<file path="src/rtl/sum_arbiter.sv">
// Round-robin arbiter sharing one multi-cycle sum adder among N requesters; grant +1 cycle, result +1 cycle after sum_busy falls.
// Requesters hold req/operands until done; an adder that never goes busy is abandoned after TIMEOUT cycles with an err pulse.
module sum_arbiter #(
  parameter int N       = 4,
  parameter int W       = 16,
  parameter int TIMEOUT = 15
) (
  input  logic           clk,
  input  logic           rst,
  input  logic [N-1:0]   req,
  input  logic [N*W-1:0] a_in,
  input  logic [N*W-1:0] b_in,
  output logic [N-1:0]   done,
  output logic [W-1:0]   res,
  output logic           err,
  output logic [3:0]     gnt_id,
  output logic           busy_o,
  output logic           sum_start,
  output logic [W-1:0]   sum_a,
  output logic [W-1:0]   sum_b,
  input  logic           sum_busy,
  input  logic [W-1:0]   sum_y
);

  localparam int CW = $clog2(TIMEOUT + 1);

  typedef enum logic [1:0] {IDLE, ISSUE, WAIT, DONE} state_t;

  state_t         state, state_nxt;
  logic [3:0]     ptr;
  logic [3:0]     win_id;
  logic           win_vld;
  logic [4:0]     win_off;
  logic [4:0]     win_sum;
  logic [2*N-1:0] req_dbl;
  logic [N-1:0]   req_rot;
  logic [CW-1:0]  cnt;
  logic           timeout;
  logic [3:0]     ptr_after;

  // Rotate requests so bit 0 is the pointer's requester; lowest set bit wins.
  always_comb begin
    req_dbl = {req, req} >> ptr;
    req_rot = req_dbl[N-1:0];
    win_vld = |req;
    win_off = '0;
    for (int k = N - 1; k >= 0; k--) begin
      if (req_rot[k]) win_off = 5'(k);
    end
    win_sum = {1'b0, ptr} + win_off;
    if (win_sum >= 5'(N)) win_sum = win_sum - 5'(N);
    win_id = win_sum[3:0];
  end

  assign timeout   = (state == ISSUE) && !sum_busy && (cnt == CW'(TIMEOUT - 1));
  assign ptr_after = (gnt_id == 4'(N - 1)) ? 4'd0 : gnt_id + 4'd1;

  always_comb begin
    state_nxt = state;
    busy_o    = (state != IDLE);
    sum_start = (state == ISSUE);
    done      = '0;
    case (state)
      IDLE:  if (win_vld) state_nxt = ISSUE;
      ISSUE: begin
        if (sum_busy)     state_nxt = WAIT;
        else if (timeout) state_nxt = IDLE;
      end
      WAIT:  if (!sum_busy) state_nxt = DONE;
      DONE: begin
        done      = N'(1) << gnt_id;
        state_nxt = IDLE;
      end
      default: state_nxt = IDLE;
    endcase
  end

  always_ff @(posedge clk) begin
    if (rst) begin
      state  <= IDLE;
      ptr    <= '0;
      cnt    <= '0;
      err    <= 1'b0;
      res    <= '0;
      gnt_id <= '0;
      sum_a  <= '0;
      sum_b  <= '0;
    end else begin
      state <= state_nxt;
      err   <= timeout;
      cnt   <= (state == ISSUE) ? cnt + CW'(1) : '0;
      if (state == IDLE && win_vld) begin
        gnt_id <= win_id;
        sum_a  <= a_in[win_id*W +: W];
        sum_b  <= b_in[win_id*W +: W];
      end
      if (state == WAIT && !sum_busy) res <= sum_y;
      if (timeout || state == DONE) ptr <= ptr_after;
    end
  end

endmodule

</file>
<file path="config.mk">
export PLATFORM = ihp-sg13g2
export DESIGN_NAME = sum_arbiter
export DESIGN_NICKNAME = d
export VERILOG_FILES = /design/src/rtl/sum_arbiter.sv
export SDC_FILE = /design/constraint.sdc
export NUM_CORES = 1
export LEC_CHECK = 0
export ABC_AREA = 1
export BUFFER_PORTS_ARGS = -buffer_cell sg13g2_buf_2
export CAP_MARGIN = 20
export CORE_MARGIN = 20
export CORE_UTILIZATION = 40
export CTS_CLUSTER_DIAMETER = 40
export CTS_CLUSTER_SIZE = 7
export DETAILED_ROUTE_END_ITERATION = 6
export GPL_TIMING_DRIVEN = 0
export HOLD_SLACK_MARGIN = 0.15
export PLACE_DENSITY = 0.78
export SLEW_MARGIN = 20
export SYNTH_ARGS = -nofsm -noshare
export SYNTH_HDL_FRONTEND = slang
export SYNTH_SLANG_ARGS = --single-unit
</file>
<file path="constraint.sdc">
create_clock -name clk -period 2.06 [get_ports clk]
set_input_delay 0.309 -clock clk [delete_from_list [all_inputs] [get_ports clk]]
set_output_delay 0.309 -clock clk [all_outputs]
set_load 0.05 [all_outputs]
</file>
==> summary.md, run 1 <==
| Metric | Value |
|---|---|
| Initial antenna violation count | 0 |
| Slew HR | 88.7% |
| Hold_buf cts | 0 |
| Status | finished with violations |
| Tightest Pin Transition | 0.283 ns |
| FP Rows | 36 |
| Post-Syn Instances | 637 |
| R2r startpoint | ptr[0] |
| Cells on Worst Hold Path | 3 |
| Global route total overflow | 0 |
| Setup WS pre-CTS | -0.0107 ns |
| Clock Tree Buf Depth | 2 |
| Final GP Congestion | 0.619 |
| H-Tree Depth | 4 |
| Mapped cell area | 8050 um^2 |
| Ys Warns | 1 |
| Clock Tree Root | buf_8 |
| Hold Crit Class | in2reg |
| Post-route ant nets | 0 |
| Finished Core Util | 59.5% |
| WL final | 24.1 mm |
| Final worst slack | 0.168 ns |
| TritonCTS buffer count | 17 |
| # diodes | 0 |
| CTS tree | built |
| Fin Clk Skew | between 0.007 and 0.008 ns |
| Power, Total | 4.52 mW |
| Startpoint type of the worst setup path | flop |
| Final hold vios | 0 |
| CP Data Required Time | 2.22 ns |
| Sequential fraction of the synthesis area | about two fifths |
| Initial Util | between 40% and 50% |
| CTS Sinks | 63 |
| RSZ-0062 raised after global routing | no |
| # IOs | 210 |
| Failing checks | fanout limit |
| Pins over their fanout limit | 1 |
| Post-route setup TNS | 0 ns |
| FF+latch count, synth | 63 |
| Area post-placement | 10700 um^2 |
| Die height | 182 um |
| R2R depth | 17 |
| Vias post-DR | 5043 |
| Worst VDD drop | 5.23 mV |
| Die width | 182 um |
| Hpwl dp | approximately 20 mm |
| Fmax | 528 MHz |
| Share of post-route cells with drive strength above 1 | 30.6% |
| Starting DRC count in detailed routing | 260 |
| Pleak | 554 nW |
| Largest net degree at the start of global routing | 17 |
| Crit. End Element | flop |
| Worst path arrival time | 2.05 ns |
| Critical path type | reg2reg |
| Hold Startpoint | sum_y[2] |
| Total track usage | 9.76% |
| CP max FO | 8 |
| Maxcap violations | 0 |
| DRT Pass-1 Iters | 4 |
| Via/cell ratio | 5.22 |
| Layout area overhead | 42.3% |
| Syn avg cell area | 12.6 um^2 |
| Core box area | 19300 um^2 |
| DRC Markers | 0 |
| CP startpoint | ptr[0] |
| First-pass GRT wire length | 36.1 mm |
| Setup Viol. Count Final | 0 |
| Max-slew violations | 0 |
| Fin crit share | ~92% |
| Vias in the first global route | 5219 |
| Buffers on Ports | 209 |
| Design area | between 10000 and 15000 um^2 |
| PD cells | 394 nW/um^2 |
| Clk slew on worst S/H paths | 0.03 ns |
| Clk Latency, worst-skew pair | about 0.29 ns |
| Netlist cell types | 23 |
| Wire length per cell | 24.9 um |
| Tapcell count | 0 |
| Period minus WS final | 1.89 ns |
| Nets | 1119 |
| Die Area | 33100 um^2 |
==> timing repair <==
item,4_1_cts,5_1_grt
hold endpoints to repair,0,0
endpoints found under the setup margin,0,19
resized for setup,0,5
setup buffers,0,1
==> cell usage in the layout (no fill, tap or decap) <==
cell type / n
tiehi: 63
nand2b_1: 2
inv_8: 1
nand3b_1: 32
inv_1: 98
nand2_2: 9
buf_16: 16
nor3_1: 6
nand2_1: 129
dfrbpq_1: 63
buf_4: 5
o21ai_1: 55
nor2_2: 4
a21oi_1: 70
nor4_1: 3
buf_1: 59
inv_2: 1
buf_2: 227
nor2_1: 16
nand3_1: 73
buf_8: 7
a21oi_2: 26
xnor2_1: 1
xor2_1: 1
==> routing by layer <==
metal	GRT usage (%)	up-vias	wire length (um)
Metal1	-	2709	-
Metal3	16.9	89	11700
Metal2	22.7	2245	11900
Metal5	0	-	0
Metal4	0	0	454
==> sequential cells by signal (all words and copies together) (netlist names) <==
name / count
ptr: 4
res: 16
cnt: 4
gnt_id: 4
state: 2
err: 1
sum_a: 16
sum_b: 16
==> where the power goes <==
part | switching [mW] | internal [mW]
Clock | 0.453 | 1.16
Combinational | 0.672 | 0.385
Sequential | 0.0370 | 1.81
==> stage by stage <==
step	hold WS [ns]	std cells
final	0.220	967
after global routing	0.188	967
after CTS	0.198	966
after detailed placement	0.276	948
after global placement	0.275	908
after floorplan	0.259	699
==> area by class of cell <==
| class | instances | area [um^2] |
|---|---|---|
| Fill cell | 1109 | 7810 |
| Multi-Input combinational cell | 427 | 3910 |
| Sequential cell | 63 | 3090 |
| Timing Repair Buffer | 250 | 2200 |
| Clock buffer | 17 | 749 |
| Inverter | 99 | 553 |
| Buffer | 47 | 499 |
| Tie cell | 63 | 457 |
| Clock inverter | 1 | 5.44 |
==> cells in the mapped netlist <==
cell type,instances,area share [%]
nand3_1,73,8.2
nor4_1,3,0.41
buf_2,13,1.5
o21ai_1,55,6.2
buf_4,5,0.90
a21oi_2,26,4.7
inv_1,97,6.6
a21oi_1,70,7.9
nor2_2,4,0.54
nand2_1,129,12
nand2_2,9,1.2
xnor2_1,1,0.18
nor3_1,6,0.68
nor2_1,16,1.4
nand2b_1,2,0.23
nand3b_1,32,5.0
inv_2,1,0.090
buf_1,23,2.1
xor2_1,1,0.18
buf_8,6,1.8
dfrbpq_1,63,38
inv_8,1,0.23
tiehi,1,0.090
==> path summary, 6_finish.rpt <==
| kind | to | slack [ns] |
|---|---|---|
| worst max-delay path | sum_b[10] | 0.17 |
| worst min-delay path | res[2] | 0.22 |
| worst max register to register | sum_b[10] | 0.17 |
| worst min register to register | res[10] | 0.28 |
==> logic make-up after synthesis <==
group,after synthesis,share of synthesized area (%)
simple gates,274,29.4
compound gates,151,18.8
buf+inv,146,13.1
other cells,1,0.0901
xor+xnor,2,0.360
flops,63,38.3
==> worst max-delay path, stage by stage (launching register included) <==
cell and delay (ns):
dfrbpq_1 0.19, buf_8 0.10, inv_8 0.03, nand2_2 0.03
nand2_1 0.05, nand2_1 0.04, nand3_1 0.12, inv_1 0.07
nand3_1 0.17, nand2_1 0.12, buf_8 0.09, buf_2 0.12
buf_1 0.13, buf_2 0.15, nand3_1 0.10, nand2_1 0.06
nand2_1 0.08, a21oi_2 0.09
(Power assumes the default switching activity.)
==> inputs of run 2 (changes only) <==
--- a/config.mk
+++ b/config.mk
@@ -6,16 +6,16 @@
 export NUM_CORES = 1
 export LEC_CHECK = 0
 export ABC_AREA = 1
-export BUFFER_PORTS_ARGS = -buffer_cell sg13g2_buf_2
 export CAP_MARGIN = 20
 export CORE_MARGIN = 20
 export CORE_UTILIZATION = 40
 export CTS_CLUSTER_DIAMETER = 40
 export CTS_CLUSTER_SIZE = 7
 export DETAILED_ROUTE_END_ITERATION = 6
+export DONT_BUFFER_PORTS = 1
 export GPL_TIMING_DRIVEN = 0
 export HOLD_SLACK_MARGIN = 0.15
-export PLACE_DENSITY = 0.78
+export PLACE_DENSITY = 0.65
 export SLEW_MARGIN = 20
 export SYNTH_ARGS = -nofsm -noshare
 export SYNTH_HDL_FRONTEND = slang
==> summary.md, run 2 (synthesized netlist as in run 1, its figures left out) <==
| Metric | Value |
|---|---|
| Global route total overflow | 0 |
| # fillers | 1179 |
| Die width | 182 um |
| Wire length per cell | 30.2 um |
| Vias in the first global route | between 4000 and 5000 |
| Finished Core Util | 50.7% |
| H-Tree Depth | 4 |
| Pins over their fanout limit | 1 |
| R2R Setup Slk | 0.14 ns |
| Tightest Pin Transition | around 0.73 ns |
| Final hold vios | 0 |
| Core box area | 19300 um^2 |
| Layout area overhead | 21.2% |
| Initial antenna violation count | 0 |
| Via/cell ratio | 5.94 |
| Post-route ant nets | 0 |
| Max-slew violations | 0 |
| Pleak | 642 nW |
| # IOs | 210 |
| Hold Crit Class | in2reg |
| Hpwl dp | between 15 and 20 mm |
| Most frequent CP cell | nand2_2 |
| Metal2 WL | roughly 12 mm |
| Crit. End Element | flop |
| Wire length on Metal3 | 10.5 mm |
| Max Used Layer | Metal4 |
| Clk Latency, worst-skew pair | 0.29 ns |
| Leading cell type in the layout, fill and taps excluded | nand2_1 |
| Clk slew on worst S/H paths | 0.03 ns |
| Clock Tree Root | buf_8 |
| Period minus WS final | 1.92 ns |
| Post-CTS Setup Inserts | 0 |
| Vias post-DR | 4569 |
| TritonCTS buffer count | 17 |
| Starting DRC count in detailed routing | 263 |
| Largest net degree at the start of global routing | 17 |
| Maxcap violations | 0 |
| WL Metal4 | ~1 mm |
| Worst path bufs/invs | 6 |
| Status | finished with violations |
| DRC Markers | 0 |
| First-pass GRT wire length | 34.4 mm |
| Worst path arrival time | 2.08 ns |
| CP max stage delay | around 0.18 ns |
| FP Rows | 36 |
| Startpoint type of the worst setup path | flop |
| RSZ-0062 raised after global routing | no |
| CP Data Required Time | 2.22 ns |
| DRT Pass-1 Iters | 5 |
| Final GP Congestion | 0.586 |
| Tapcell count | 0 |
| # diodes | 0 |
| Buffers on Ports | 0 |
| CTS Sinks | 63 |
| PD cells | 447 nW/um^2 |
| Biggest regs | res (16), sum_a (16), sum_b (16) |
| Critical Path Slowest Stage Cell | dfrbpq_1 |
| CP top delay family | simple AND/OR/NAND/NOR gates |
| Initial Util | a little over two fifths |
| Fin crit share | 93.1% |
| Die Area | between 30000 and 40000 um^2 |
| Slew HR | a little under three quarters |
| Die height | 182 um |
| CTS tree | built |
| Fmax | 521 MHz |
| Failing checks | fanout limit |
| Worst VDD drop | 14.2 mV |
| WL final | 23.2 mm |
| Nets | 921 |
| Clock Tree Buf Depth | 2 |
| Fin Clk Skew | 0.00819 ns |
| Total track usage | 9.37% |
| Share of post-route cells with drive strength above 1 | 11.7% |
| Post-route setup TNS | 0 ns |
| CP max FO | 8 |
| Critical-path cell list | buf_8 > inv_8 > nand2_2 > nand2_1 > nand2_1 > nand3_1 > nor2_2 > nand2_2 > nand2_2 > nand2_2 > buf_4 > nand2_2 > buf_8 > nand2_2 > buf_8 > buf_1 > o21ai_1 > nand2_1 > nand2_1 > a21oi_2 |
| Most frequent cells in the layout | nand2_1 (128), inv_1 (98), nand3_1 (73) |
| Setup Viol. Count Final | 0 |
| Critical path type | reg2reg |
==> run 2: cell types whose count changed in the layout (fill, tap and decap cells not counted), sizes merged <==
| cell | previous run | this run |
|---|---|---|
| buf | 314 | 104 |
| dlygate4sd3 | 0 | 12 |
==> run 2: worst paths after layout <==
| path | from | endpoint | cells after the start |
|---|---|---|---|
| min | sum_y[3] | res[3] | 2 |
| max | ptr[0] | sum_a[1] | 20 |
| max reg2reg | ptr[0] | sum_a[1] | 20 |
| min reg2reg | cnt[0] | cnt[0] | 1 |
==> run 2: worst register-to-register path, stage delays in order, from the launching register on <==
cell and delay (ns):
dfrbpq_1 0.18, buf_8 0.09, inv_8 0.03, nand2_2 0.04
nand2_1 0.05, nand2_1 0.04, nand3_1 0.12, nor2_2 0.10
nand2_2 0.07, nand2_2 0.04, nand2_2 0.04, buf_4 0.09
nand2_2 0.04, buf_8 0.09, nand2_2 0.14, buf_8 0.13
buf_1 0.17, o21ai_1 0.14, nand2_1 0.08, nand2_1 0.05
a21oi_2 0.05
==> run 2: layout make-up <==
class / count / area [um^2] / area share [%]
Multi-Input combinational cell: 427 / 3910 / 40.1
Sequential cell: 63 / 3090 / 31.6
Clock buffer: 17 / 749 / 7.68
Inverter: 99 / 553 / 5.67
Timing Repair Buffer: 52 / 499 / 5.11
Buffer: 47 / 499 / 5.11
Tie cell: 63 / 457 / 4.68
Clock inverter: 1 / 5.44 / 0.0558
==> run 2: repair_timing <==
item                                    CTS  global route
endpoints found under the setup margin    0            25
endpoints found under the hold margin    14             0
hold buffers                             12             0
resized for setup                         0             8
==> run 2: where the power goes <==
part           internal [mW]  switching (mW)
Combinational          0.271           0.441
Sequential              1.81           0.230
Clock                   1.16           0.452
Total                   3.24            1.12
==> run 2: metal layers <==
| metal | vias up | track usage (%) |
|---|---|---|
| Metal5 | - | 0 |
| Metal2 | 2091 | 23.3 |
| Metal4 | 0 | 0.189 |
| Metal3 | 168 | 15.0 |
| Metal1 | 2310 | - |
==> run 2: stage by stage <==
| stage | std cells | setup slack (ns) | power (mW) | hold WS (ns) | instance area, um^2 |
|---|---|---|---|---|---|
| after global placement | 699 | 0.321 | 2.68 | 0.275 | 8500 |
| after global routing | 769 | 0.00209 | 4.53 | 0.150 | 9760 |
| after CTS | 769 | 0.0470 | 4.38 | 0.150 | 9750 |
| final | 769 | 0.142 | 4.36 | 0.174 | 9760 |
| after detailed placement | 739 | 0.0518 | 2.74 | 0.277 | 8790 |
| after floorplan | 699 | 0.540 | 2.53 | 0.259 | 8500 |
==> inputs of run 3 (changes only) <==
--- a/config.mk
+++ b/config.mk
@@ -6,7 +6,8 @@
 export NUM_CORES = 1
 export LEC_CHECK = 0
 export ABC_AREA = 1
-export CAP_MARGIN = 20
+export CAP_MARGIN = 25
+export CORE_ASPECT_RATIO = 1.1
 export CORE_MARGIN = 20
 export CORE_UTILIZATION = 40
 export CTS_CLUSTER_DIAMETER = 40
==> summary.md, run 3 (synthesized netlist as in run 1, its figures left out) <==
| Metric | Value |
|---|---|
| Setup Viol. Count Final | 0 |
| WL final | 22.9 mm |
| Hold slack | 0.169 ns |
| Initial Util | between 40% and 50% |
| Pins over their fanout limit | 1 |
| Wire length on Metal3 | 10.3 mm |
| Fin Clk Skew | 0.00408 ns |
| Failing checks | fanout limit |
| Final worst slack | 0.120 ns |
| Hold Crit Class | in2reg |
| Biggest regs | res (16), sum_a (16), sum_b (16) |
| # diodes | 0 |
| Worst VDD drop | 4.21 mV |
| Crit. End Element | flop |
| R2R Setup Slk | ~0.12 ns |
| # IOs | 210 |
| Fmax | 515 MHz |
| Most frequent cells in the layout | nand2_1 (128), inv_1 (98), nand3_1 (73) |
| Via/cell ratio | 5.99 |
| FP Rows | 38 |
| Critical Path Slowest Stage Cell | dfrbpq_1 |
| Clk slew on worst S/H paths | 0.03 ns |
| Starting DRC count in detailed routing | 386 |
| CP max FO | 8 |
| Maxcap violations | 0 |
| Wire length per cell | 29.9 um |
| Die height | 189 um |
| Post-CTS Setup Inserts | 0 |
| Clock Tree Buf Depth | 2 |
| Max Used Layer | Metal4 |
| Power, Total | between 4 and 5 mW |
| Hpwl dp | 19.0 mm |
| Worst path arrival time | 2.10 ns |
| CTS tree | built |
| Share of post-route cells with drive strength above 1 | 12.0% |
| Period minus WS final | 1.94 ns |
| Critical-path cell list | buf_8 > inv_8 > nand2_2 > nand2_1 > nand2_1 > nand3_1 > nor2_2 > nand2_2 > nand2_2 > nand2_2 > buf_4 > nand2_2 > buf_8 > nand2_2 > buf_8 > buf_1 > o21ai_1 > nand2_1 > nand2_1 > a21oi_2 |
| Post-route ant nets | 0 |
| DRT Pass-1 Iters | 5 |
| DRC Markers | 0 |
| Die Area | ~33000 um^2 |
| TritonCTS buffer count | 17 |
| Layout area overhead | 20.7% |
| Core box area | 19400 um^2 |
| Metal2 WL | about 12 mm |
| Final instance count without filler cells | about 770 |
| H-Tree Depth | 4 |
| Pleak | 656 nW |
| Total track usage | 9.26% |
| Most frequent CP cell | nand2_2 |
| Final GP Congestion | 0.600 |
| Startpoint type of the worst setup path | flop |
| Die width | 175 um |
| Finished Core Util | 50.2% |
| Initial antenna violation count | 0 |
| Tapcell count | 0 |
| Global route total overflow | 0 |
| Tightest Pin Transition | 0.710 ns |
| WL Metal4 | ~1 mm |
| Area post-placement | 8790 um^2 |
| Status | finished with violations |
| PD cells | ~450 nW/um^2 |
| CP Data Required Time | 2.22 ns |
| CTS Sinks | 63 |
| Leading cell type in the layout, fill and taps excluded | nand2_1 |
| Clock Tree Root | buf_8 |
| Max-slew violations | 0 |
| Critical path type | reg2reg |
| Placed cells | 739 |
| RSZ-0062 raised after global routing | no |
| Design area | between 9000 and 10000 um^2 |
| Setup WS pre-CTS | 0.0499 ns |
| Post-route setup TNS | 0 ns |
| Slew HR | 71.7% |
| First-pass GRT wire length | 33.7 mm |
| Nets | between 900 and 1000 |
| Vias post-DR | between 4000 and 5000 |
| Buffers on Ports | 0 |
| Final hold vios | 0 |
| Clk Latency, worst-skew pair | 0.29 ns |
| Fin crit share | 94.2% |
| Largest net degree at the start of global routing | 17 |
| CP max stage delay | roughly 0.18 ns |
| Vias in the first global route | 4556 |
==> run 3: layout make-up <==
type	instances	area, um^2
tie cells	63	457
flip-flops and latches	63	3090
repair buffers	49	450
fillers	1154	9660
clock buffers	17	749
inverters	99	553
plain buffers	47	501
multi-input cells	427	3920
clock inverters	1	5.44
==> run 3: report_power, final <==
group,internal [mW],switching (mW)
sequential,1.81,0.232
clock,1.16,0.452
combinational,0.269,0.435
total,3.24,1.12
==> run 3: what timing repair did <==
action	CTS	global route
hold buffers	9	0
gates resized for setup	0	10
endpoints found under the setup margin	0	26
hold endpoints to repair	10	0
==> run 3: worst max-delay path, delay by kind of cell (launching register included) <==
family	cells	cell delay (ns)
and+or+nand+nor	12	0.84
buffers and inverters	6	0.60
AOI/OAI and AO/OA	2	0.19
DFF	1	0.18
==> run 3: path summary, 6_finish.rpt <==
| kind | start | endpoint | depth (start not counted) |
|---|---|---|---|
| worst max-delay path | ptr[0] | sum_b[10] | 20 |
| worst min-delay path | sum_busy | err | 3 |
| worst max register to register | ptr[0] | sum_b[10] | 20 |
| worst min register to register | cnt[0] | cnt[0] | 1 |
==> run 3: per-layer routing <==
layer / vias to the layer above / GRT usage (%)
Metal1: 2307 / -
Metal2: 2101 / 23.5
Metal3: 180 / 14.4
Metal4: 0 / 0.122
Metal5: - / 0
